`src/rtl/sand_brush_painter.sv`:
```
// Brush stamper: writes a BRUSH_SIZE x BRUSH_SIZE square of sand or empty cells
// into VRAM at the cursor, one cell per cycle, only while the draw window is open.
module sand_brush_painter #(
    parameter int unsigned ACTIVE_COLUMNS = 640,
    parameter int unsigned ACTIVE_ROWS    = 480,
    parameter int unsigned ADDR_WIDTH     = $clog2(ACTIVE_COLUMNS * ACTIVE_ROWS),
    parameter int unsigned DATA_WIDTH     = 1,
    parameter int unsigned BRUSH_SIZE     = 4,
    parameter int unsigned X_WIDTH        = $clog2(ACTIVE_COLUMNS),
    parameter int unsigned Y_WIDTH        = $clog2(ACTIVE_ROWS)
) (
    input  logic                  clk_i,
    input  logic                  reset_i,
    input  logic                  draw_en_i,
    input  logic                  button_i,
    input  logic                  erase_i,
    input  logic [X_WIDTH-1:0]    cursor_x_i,
    input  logic [Y_WIDTH-1:0]    cursor_y_i,
    output logic [ADDR_WIDTH-1:0] wr_address_o,
    output logic [DATA_WIDTH-1:0] wr_data_o,
    output logic                  wr_en_o,
    output logic                  busy_o,
    output logic                  done_o
);

    localparam int unsigned CNT_WIDTH = (BRUSH_SIZE > 1) ? $clog2(BRUSH_SIZE) : 1;
    localparam logic [CNT_WIDTH-1:0]  CNT_LAST   = CNT_WIDTH'(BRUSH_SIZE - 1);
    localparam logic [X_WIDTH:0]      X_LIMIT    = (X_WIDTH + 1)'(ACTIVE_COLUMNS);
    localparam logic [Y_WIDTH:0]      Y_LIMIT    = (Y_WIDTH + 1)'(ACTIVE_ROWS);
    localparam logic [ADDR_WIDTH-1:0] ROW_STRIDE = ADDR_WIDTH'(ACTIVE_COLUMNS);

    localparam logic [1:0] ST_IDLE  = 2'd0;
    localparam logic [1:0] ST_PAINT = 2'd1;
    localparam logic [1:0] ST_DONE  = 2'd2;

    logic [1:0]            state_q,    state_d;
    logic [X_WIDTH-1:0]    x0_q,       x0_d;
    logic [Y_WIDTH-1:0]    y0_q,       y0_d;
    logic [CNT_WIDTH-1:0]  dx_q,       dx_d;
    logic [CNT_WIDTH-1:0]  dy_q,       dy_d;
    logic [ADDR_WIDTH-1:0] row_base_q, row_base_d;
    logic [ADDR_WIDTH-1:0] addr_q,     addr_d;
    logic [DATA_WIDTH-1:0] data_q,     data_d;
    logic                  wr_en_q,    wr_en_d;
    logic                  busy_q,     busy_d;
    logic                  done_q,     done_d;

    logic [CNT_WIDTH-1:0]  next_dx;
    logic [CNT_WIDTH-1:0]  next_dy;
    logic [ADDR_WIDTH-1:0] next_base;
    logic [X_WIDTH:0]      x_sum;
    logic [Y_WIDTH:0]      y_sum;
    logic                  cursor_ok;

    // Output registers always describe the cell being written in the current cycle,
    // so each edge precomputes the address and clip flag of the following cell.
    always_comb begin
        state_d    = state_q;
        x0_d       = x0_q;
        y0_d       = y0_q;
        dx_d       = dx_q;
        dy_d       = dy_q;
        row_base_d = row_base_q;
        addr_d     = addr_q;
        data_d     = data_q;
        wr_en_d    = 1'b0;
        busy_d     = 1'b0;
        done_d     = 1'b0;

        next_dx   = dx_q + 1'b1;
        next_dy   = dy_q;
        next_base = row_base_q;
        if (dx_q == CNT_LAST) begin
            next_dx   = '0;
            next_dy   = dy_q + 1'b1;
            next_base = row_base_q + ROW_STRIDE;
        end
        x_sum     = {1'b0, x0_q} + (X_WIDTH + 1)'(next_dx);
        y_sum     = {1'b0, y0_q} + (Y_WIDTH + 1)'(next_dy);
        cursor_ok = ({1'b0, cursor_x_i} < X_LIMIT) && ({1'b0, cursor_y_i} < Y_LIMIT);

        case (state_q)
            ST_IDLE: begin
                if (draw_en_i && button_i && cursor_ok) begin
                    state_d    = ST_PAINT;
                    x0_d       = cursor_x_i;
                    y0_d       = cursor_y_i;
                    data_d     = erase_i ? '0 : '1;
                    dx_d       = '0;
                    dy_d       = '0;
                    row_base_d = ADDR_WIDTH'(cursor_y_i) * ROW_STRIDE;
                    addr_d     = row_base_d + ADDR_WIDTH'(cursor_x_i);
                    wr_en_d    = 1'b1;
                    busy_d     = 1'b1;
                end
            end
            ST_PAINT: begin
                if (!draw_en_i) begin
                    state_d = ST_IDLE;
                end else if (dx_q == CNT_LAST && dy_q == CNT_LAST) begin
                    state_d = ST_DONE;
                    done_d  = 1'b1;
                end else begin
                    dx_d       = next_dx;
                    dy_d       = next_dy;
                    row_base_d = next_base;
                    addr_d     = next_base + ADDR_WIDTH'(x_sum);
                    wr_en_d    = (x_sum < X_LIMIT) && (y_sum < Y_LIMIT);
                    busy_d     = 1'b1;
                end
            end
            ST_DONE: begin
                state_d = ST_IDLE;
            end
            default: begin
                state_d = ST_IDLE;
            end
        endcase
    end

    always_ff @(posedge clk_i or posedge reset_i) begin
        if (reset_i) begin
            state_q    <= ST_IDLE;
            x0_q       <= '0;
            y0_q       <= '0;
            dx_q       <= '0;
            dy_q       <= '0;
            row_base_q <= '0;
            addr_q     <= '0;
            data_q     <= '0;
            wr_en_q    <= 1'b0;
            busy_q     <= 1'b0;
            done_q     <= 1'b0;
        end else begin
            state_q    <= state_d;
            x0_q       <= x0_d;
            y0_q       <= y0_d;
            dx_q       <= dx_d;
            dy_q       <= dy_d;
            row_base_q <= row_base_d;
            addr_q     <= addr_d;
            data_q     <= data_d;
            wr_en_q    <= wr_en_d;
            busy_q     <= busy_d;
            done_q     <= done_d;
        end
    end

    // Closing the draw window must kill the strobe in the same cycle.
    assign wr_en_o      = wr_en_q & draw_en_i;
    assign wr_address_o = addr_q;
    assign wr_data_o    = data_q;
    assign busy_o       = busy_q;
    assign done_o       = done_q;

endmodule

```
`config.mk`:
```
export PLATFORM = ihp-sg13g2
export DESIGN_NAME = sand_brush_painter
export DESIGN_NICKNAME = d
export VERILOG_FILES = /design/src/rtl/sand_brush_painter.sv
export SDC_FILE = /design/constraint.sdc
export NUM_CORES = 1
export LEC_CHECK = 0
export BUFFER_PORTS_ARGS = -buffer_cell sg13g2_buf_4
export CORE_MARGIN = 25
export CORE_UTILIZATION = 51
export DETAILED_ROUTE_END_ITERATION = 8
export GPL_TIMING_DRIVEN = 0
export PLACE_DENSITY = 0.84
export SYNTH_ARGS = -nofsm -noshare
export SYNTH_HDL_FRONTEND = slang
export SYNTH_SLANG_ARGS = --single-unit
```
`constraint.sdc`:
```
create_clock -name clk_i -period 5 [get_ports clk_i]
set_clock_uncertainty 0.05 [all_clocks]
set_input_delay 0 -clock clk_i [delete_from_list [all_inputs] [get_ports clk_i]]
set_output_delay 0 -clock clk_i [all_outputs]
set_load 0.01 [all_outputs]
```
==> key figures, run 1 <==
Worst setup path
  – Reg2reg setup slack: between 2 and 3 ns
  – Setup crit end kind: flip-flop
  – Most frequent CP cell: buf_8
  – Worst Reg2Reg Path Length in Cells: 12
  – Critical path, cell by cell: buf_8, and2_2, buf_8, buf_8, buf_1, a22oi_1, nand3_1, nor4_1, nor3_2, nor4_1, mux2_1, nand3b_1
  – CP max-delay cell: nor4_1
  – Crit path max-delay family: simple AND/OR/NAND/NOR gates
  – R2R Path Start: dx_q[0]$_DFFE_PP0P_
  – Critical Path Max Stage Delay: about 0.26 ns
  – R2R Path End: wr_address_o[17]$_DFFE_PP0P_
  – CP Buf/Inv Count: 4
  – CP Class: flip-flop to flip-flop
  – CP arrival: 2.35 ns
  – Nature of the critical path startpoint: flip-flop
  – Worst path required time: 5.15 ns
  – Largest fanout on the critical path: 8

Timing
  – Final Max Tran Viols: 0
  – Rel. slew slack: 0.833
  – Min setup slack post-route: between 2 and 3 ns
  – RSZ-0062 raised after global routing: false
  – Slew of the pin with the lowest slew margin: 0.419 ns
  – Crit path time final: 2.20 ns
  – Final worst path period share: 0.440
  – Max-fanout violation count: 1
  – Fin Hold WS: 0.0149 ns
  – Setup Viol. Count Final: 0
  – Setup TNS: 0 ns
  – Final hold vios: 0
  – Max Clk Rate: 454 MHz

Die
  – Die width: 171 um
  – Site Rows: 31
  – Die height: between 150 and 200 um
  – Initial Util: 0.529
  – Full die area: 29300 um2
  – Core ar.: 14100 um2
  – I/O pin cnt: 47
  – TAP cells: 0

Clock tree
  – Clock-pin slew on the worst setup and hold paths: 0.03 ns
  – CTS tree: done
  – Post-CTS repair timing setup buffer count: 0
  – H-tree levels: 4
  – Hold_buf cts: 17
  – CTS root buf: buf_4
  – CTS Buf Count: 17
  – # resized after CTS: 0
  – Worst-Skew Late Latency: 0.33 ns
  – Maximum root-to-sink buffer count: 2
  – CTS sink count: 60

Layout
  – Most common cell after layout, fill and taps aside: o21ai_1
  – Layout cell share with drive strength beyond 1: 0.148
  – Most frequent cells in the layout: o21ai_1 (72), dfrbpq_1 (60), buf_1 (56), nand2_1 (53), buf_4 (45)
  – Antenna cell count: 0
  – Nets@finish: 650
  – Layout area overhead: 20.3%
  – Post-Layout Cell Count: 628

Synth
  – YS warnings: 1
  – Mapped Area: 7470 um2
  – Synth cell types: 36
  – Syn avg cell area: ~14 um2
  – Post-Synthesis Cells: about 520
  – Syn Nets: ~540
  – Seq/Total Area, Yosys: 0.393
  – Seq cells post-synth: 60

Power and ir drop
  – Combinational power share: 0.291
  – Power per cell area: between 150 and 200 nW/um2
  – Seq pwr share: 0.496
  – Switch share: 0.271
  – Switching power: 0.487 mW
  – Internal Power: 1.31 mW
  – VDD IR max: 4.09 mV
  – Static Leak: between 300 and 400 nW
  – Clock Power Share: 0.213

Route
  – Initial DRT Pass Iterations: 5
  – Via density: about 6.7
  – Metal3 WL: 7430 um
  – Final ANT Viol Nets: 0
  – Initial drt markers: roughly 380
  – Metal2 WL: 8360 um
  – Routed WL: 17200 um
  – Wire per inst: 27.3 um
  – Metal4 wire len: 1360 um
  – DRC errors left: 0
  – Via count: around 4200

Placed design
  – GP Congestion: a little over 0.5
  – DP Cell Count: 590
  – I/O Buffers: 41
  – Worst slack, placed: 2.89 ns
  – Post-DP HPWL: approximately 13000 um

Status
  – Failing checks: max-fanout violations
  – Outcome: complete, but fails checks

Job
  – Max cap viols: 0

GRT
  – Tot GR Track Use: 0.0828
  – Remaining global-route overflow: 0
  – First-pass GRT wire length: 27500 um
  – Initial antenna violation count: 0
  – Largest net degree at the start of global routing: 17
  – Number of global-route vias before repair: 4166

Hold path
  – HP Start: cursor_y_i[6]
  – Min-Delay Endpoint: y0_q[6]$_DFFE_PP0P_
  – Worst min path class: input pin to flip-flop
  – Hold path depth: 3
[worst reg2reg max path, stage delays in order, from the launching register on]
cell and delay, ns:
dfrbpq_1 0.18, buf_8 0.09, and2_2 0.09, buf_8 0.08, buf_8 0.07, buf_1 0.16
a22oi_1 0.22, nand3_1 0.16, nor4_1 0.19, nor3_2 0.17, nor4_1 0.26, mux2_1 0.22
nand3b_1 0.12
[synth_stat cells]
cell | number | area share
mux2_1 | 13 | 0.032
nor4_2 | 3 | 0.0087
inv_2 | 1 | 0.00097
a22oi_1 | 13 | 0.019
and2_1 | 11 | 0.013
nor2b_1 | 3 | 0.0036
a21oi_1 | 40 | 0.049
nor4_1 | 10 | 0.015
xnor2_1 | 27 | 0.052
or2_1 | 8 | 0.0097
o21ai_1 | 72 | 0.087
nand2b_1 | 7 | 0.0085
nand3b_1 | 3 | 0.0051
buf_1 | 24 | 0.023
nor2_1 | 41 | 0.040
dfrbpq_1 | 60 | 0.39
nand4_1 | 7 | 0.010
a221oi_1 | 5 | 0.0097
nand3_1 | 16 | 0.019
and3_1 | 5 | 0.0085
and4_1 | 1 | 0.0019
buf_8 | 5 | 0.016
nand2_2 | 2 | 0.0029
a21oi_2 | 2 | 0.0039
and2_2 | 1 | 0.0015
a21o_1 | 12 | 0.020
nor2_2 | 1 | 0.0015
or3_1 | 1 | 0.0017
buf_4 | 3 | 0.0058
nand2_1 | 53 | 0.051
inv_1 | 24 | 0.017
buf_2 | 13 | 0.016
xor2_1 | 13 | 0.025
or4_1 | 3 | 0.0058
nor3_1 | 10 | 0.012
nor3_2 | 4 | 0.0087
[logic make-up (layout without fill, tap and decap cells)]
| family | Yosys count | count (layout) | synth area share |
|---|---|---|---|
| and+or+nand+nor | 190 | 190 | 0.229 |
| muxes | 13 | 13 | 0.0316 |
| buffers and inverters | 70 | 181 | 0.0792 |
| AOI/OAI and AO/OA | 144 | 144 | 0.189 |
| DFF | 60 | 60 | 0.393 |
| xor gates and xnor gates | 40 | 40 | 0.0777 |
[registers in the layout (all words and copies together) (netlist names), 2 cells and up]
name and cells:
wr_address_o 19, row_base_q 12, x0_q 10, y0_q 9, dx_q 2, dy_q 2
state_q 2
[worst max path at each step]
stage / startpoint / to / slack [ns] / cells past startpoint
after floorplan: dx_q[0]$_DFFE_PP0P_ / wr_address_o[17]$_DFFE_PP0P_ / 3.37 / 11
after global placement: dx_q[0]$_DFFE_PP0P_ / wr_address_o[17]$_DFFE_PP0P_ / 3.19 / 11
after detailed placement: dx_q[0]$_DFFE_PP0P_ / wr_address_o[17]$_DFFE_PP0P_ / 2.89 / 12
after CTS: dx_q[0]$_DFFE_PP0P_ / wr_address_o[17]$_DFFE_PP0P_ / 2.84 / 12
after global routing: dx_q[0]$_DFFE_PP0P_ / wr_address_o[17]$_DFFE_PP0P_ / 2.68 / 12
final: dx_q[0]$_DFFE_PP0P_ / wr_address_o[17]$_DFFE_PP0P_ / 2.80 / 12
[power groups by stage]
stage / registers, mW / logic, mW / clock network (mW)
floorplan: 0.889 / 0.323 / 0
finish: 0.890 / 0.522 / 0.383
CTS: 0.889 / 0.519 / 0.391
global route: 0.902 / 0.573 / 0.410
global placement: 0.892 / 0.478 / 0
detailed placement: 0.895 / 0.505 / 0
[layer usage]
| layer | GRT usage | vias to the layer above | part of all wire |
|---|---|---|---|
| Metal1 | - | 2046 | - |
| Metal3 | 0.126 | 255 | 0.43 |
| Metal5 | 0 | - | 0.0012 |
| Metal4 | 0.00668 | 2 | 0.079 |
| Metal2 | 0.208 | 1909 | 0.49 |
[area by class of cell]
type,instances,area (um2)
Timing Repair Buffer,90,1100
Multi-Input combinational cell,387,3940
Inverter,25,138
Fill cell,720,5130
Clock inverter,4,21.8
Sequential cell,60,2940
Buffer,45,454
Clock buffer,17,392
[through the flow]
stage | utilization | cell area [um2] | total power [mW]
final | 0.637 | 8990 | 1.80
after detailed placement | 0.588 | 8300 | 1.40
after global routing | 0.637 | 8990 | 1.88
after global placement | 0.571 | 8070 | 1.37
after CTS | 0.637 | 8990 | 1.80
after floorplan | - | 7470 | 1.21
No activity file was read; power rests on OpenSTA's default activity.
==> run 2: changes to the inputs <==
--- a/config.mk
+++ b/config.mk
@@ -10,7 +10,7 @@
 export CORE_UTILIZATION = 51
 export DETAILED_ROUTE_END_ITERATION = 8
 export GPL_TIMING_DRIVEN = 0
-export PLACE_DENSITY = 0.84
+export PLACE_DENSITY = 0.86
 export SYNTH_ARGS = -nofsm -noshare
 export SYNTH_HDL_FRONTEND = slang
 export SYNTH_SLANG_ARGS = --single-unit
==> constraint.sdc (replaced) <==
create_clock -name clk_i -period 1.81 [get_ports clk_i]
set_clock_uncertainty 0.05 [all_clocks]
set_input_delay 0 -clock clk_i [delete_from_list [all_inputs] [get_ports clk_i]]
set_output_delay 0 -clock clk_i [all_outputs]
set_load 0.01 [all_outputs]
==> run 2 against run 1 <==
The run ends with max-fanout violations, negative setup slack unresolved. Flip-flop and latch count stayed put. Die area unchanged. Non-clock buffer count is 37 higher.
==> key figures, run 2 (synthesis results as in run 1) <==
Status
  – Outcome: complete, but fails checks
  – Failing checks: max-fanout violations, negative setup slack

Layout
  – Nets@finish: 687 (+5.7%)
  – Post-Layout Cell Count: 665 (+5.9%)
  – Most common cell after layout, fill and taps aside: buf_1
  – Antenna cell count: 0 (unchanged)
  – Largest register FFs: 19 (unchanged)
  – Layout area overhead: 26.2%
  – Layout cell share with drive strength beyond 1: 0.177 (+0.0294)
  – Most frequent cells in the layout: buf_1 (80), o21ai_1 (72), dfrbpq_1 (58), nand2_1 (53), buf_4 (47)
  – Final instance area: 9430 um2 (+4.9%)

Worst setup path
  – Crit path max-delay family: simple AND/OR/NAND/NOR gates
  – Critical Path Max Stage Delay: 0.21 ns (-0.05 ns)
  – Worst path required time: 1.96 ns (-3.19 ns)
  – Largest fanout on the critical path: 8 (unchanged)
  – CP Buf/Inv Count: 4 (unchanged)
  – CP arrival: 2.00 ns (-0.35 ns)
  – CP max-delay cell: dfrbpq_2
  – Nature of the critical path startpoint: flip-flop
  – Setup crit end kind: flip-flop
  – CP Class: flip-flop to flip-flop
  – Critical path, cell by cell: and2_2, buf_8, buf_16, a22oi_1, buf_1, nand3_1, nor4_2, nor3_2, buf_1, nor4_2, xnor2_1, o21ai_1

Route
  – Via density: 6.68 (-0.45%)
  – Metal2 WL: 8870 um (+6.1%)
  – Final ANT Viol Nets: 0 (unchanged)
  – Wire per inst: 27.7 um (+1.4%)
  – Metal4 wire len: 1990 um (+46%)
  – Via count: 4440 (+5.4%)
  – Initial DRT Pass Iterations: 5 (unchanged)
  – DR top layer: Metal5
  – DRC errors left: 0 (unchanged)
  – Metal3 WL: 7570 um (+1.9%)
  – Routed WL: 18400 um (+7.4%)
  – Initial drt markers: 491 (+30%)

GRT
  – Largest net degree at the start of global routing: 17 (unchanged)
  – Remaining global-route overflow: 0 (unchanged)
  – Tot GR Track Use: 0.0869 (+0.00415)
  – Number of global-route vias before repair: 4294 (+3.1%)
  – Initial antenna violation count: 0 (unchanged)
  – First-pass GRT wire length: 28700 um (+4.3%)

Placed design
  – DP Cell Count: 590 (unchanged)
  – Placed cell areas: 8300 um2 (unchanged)
  – GP Congestion: 0.503 (-0.40%)
  – I/O Buffers: 41 (unchanged)
  – Post-DP HPWL: 13300 um (+0.54%)

Hold path
  – Worst min path class: input pin to flip-flop

Timing
  – Max Clk Rate: 539 MHz (+19%)
  – Setup TNS: -0.198 ns (-0.198 ns)
  – Final hold vios: 0 (unchanged)
  – Crit path time final: 1.86 ns (-0.346 ns)
  – RSZ-0062 raised after global routing: true
  – Slew of the pin with the lowest slew margin: 0.305 ns (-0.113 ns)
  – Rel. slew slack: 0.878 (+0.0451)
  – Max-fanout violation count: 1 (unchanged)
  – Final worst path period share: 1.02 (+0.585)
  – Min setup slack post-route: -0.0450 ns (-2.84 ns)
  – Setup Viol. Count Final: 7 (+7)
  – Final Max Tran Viols: 0 (unchanged)

Power and ir drop
  – Static Leak: 365 nW (-5.0%)
  – VDD IR max: 13.2 mV (+220%)
  – Total power draw: 5.18 mW (+190%)
  – Power per cell area: 550 nW/um2 (+180%)

Die
  – Die height: 171 um (unchanged)
  – Core ar.: 14100 um2 (unchanged)
  – I/O pin cnt: 47 (unchanged)
  – Initial Util: 0.529 (unchanged)
  – Full die area: 29300 um2 (unchanged)
  – Site Rows: 31 (unchanged)
  – Die width: 171 um (unchanged)
  – TAP cells: 0 (unchanged)

Job
  – Max cap viols: 0 (unchanged)

Clock tree
  – Maximum root-to-sink buffer count: 2 (unchanged)
  – Worst-Skew Late Latency: 0.33 ns (about the same)
  – CTS sink count: 60 (unchanged)
  – H-tree levels: 4 (unchanged)
  – CTS root buf: buf_4
  – Clock-pin slew on the worst setup and hold paths: 0.03 ns (about the same)
  – CTS Buf Count: 17 (unchanged)
  – CTS tree: done
-- run 2: cell types whose count changed in the layout (fill, tap and decap cells not counted), moves of 2 or more --
cell      previous run  this run
nor3_2               4         6
nor3_1              10         8
buf_4               45        47
dfrbpq_2             0         2
buf_2               13        22
dfrbpq_1            60        58
buf_1               56        80
nor4_2               3         9
nor4_1              10         4
-- run 2: layout make-up --
type                       instances  area, um2
inverter                          25        138
clock inverter                     4       21.8
timing repair buffer             131       1530
multi-input combinational        387       4030
sequential                        60       2940
buffer                            41        377
clock buffer                      17        392
fill                             680       4690
-- run 2: worst paths after layout --
kind	from	end	slack [ns]	depth (start not counted)
max reg2reg	dx_q[1]$_DFFE_PP0P_	wr_address_o[15]$_DFFE_PP0P_	-0.05	12
max in group asynchronous	reset_i	wr_address_o[7]$_DFFE_PP0P_	0.95	6
min	button_i	wr_address_o[13]$_DFFE_PP0P_	0.09	6
min reg2reg	wr_address_o[1]$_DFFE_PP0P_	wr_address_o[1]$_DFFE_PP0P_	0.23	2
min in group asynchronous	reset_i	row_base_q[13]$_DFFE_PP0P_	0.15	4
max	dx_q[1]$_DFFE_PP0P_	wr_address_o[15]$_DFFE_PP0P_	-0.05	12
-- run 2: what timing repair did --
action                                  in CTS  in global routing
gates resized for setup                     15                 17
endpoints found under the setup margin      13                 27
hold endpoints to repair                    29                  0
hold buffers                                18                  0
setup buffers                               27                 16
pin swaps                                    6                 19
-- run 2: worst min-delay path: stages --
cell	delay, ns
buf_4	0.06
nand4_1	0.06
nor2b_1	0.04
buf_2	0.08
a221oi_1	0.09
a21o_1	0.08
-- run 2: through the flow --
step                setup WS (ns)  hold slack, ns   util
floorplan                   0.179          0.0207      -
global placement          0.00252           0.108  0.571
detailed placement         -0.216           0.115  0.588
CTS                      -0.00466          0.0769  0.659
global route               -0.149          0.0944  0.668
finish                    -0.0450          0.0916  0.668
-- run 2: layer usage --
layer   vias up  track usage
Metal2     1998        0.222
Metal5        -            0
Metal3      316        0.130
Metal1     2124            -
Metal4        2      0.00761
-- run 2: power breakdown --
| part | total (mW) | internal (mW) | switching (mW) |
|---|---|---|---|
| combinational | 1.64 | 0.776 | 0.864 |
| clock | 1.07 | 0.672 | 0.401 |
| sequential | 2.47 | 2.28 | 0.194 |
| total | 5.18 | 3.72 | 1.46 |
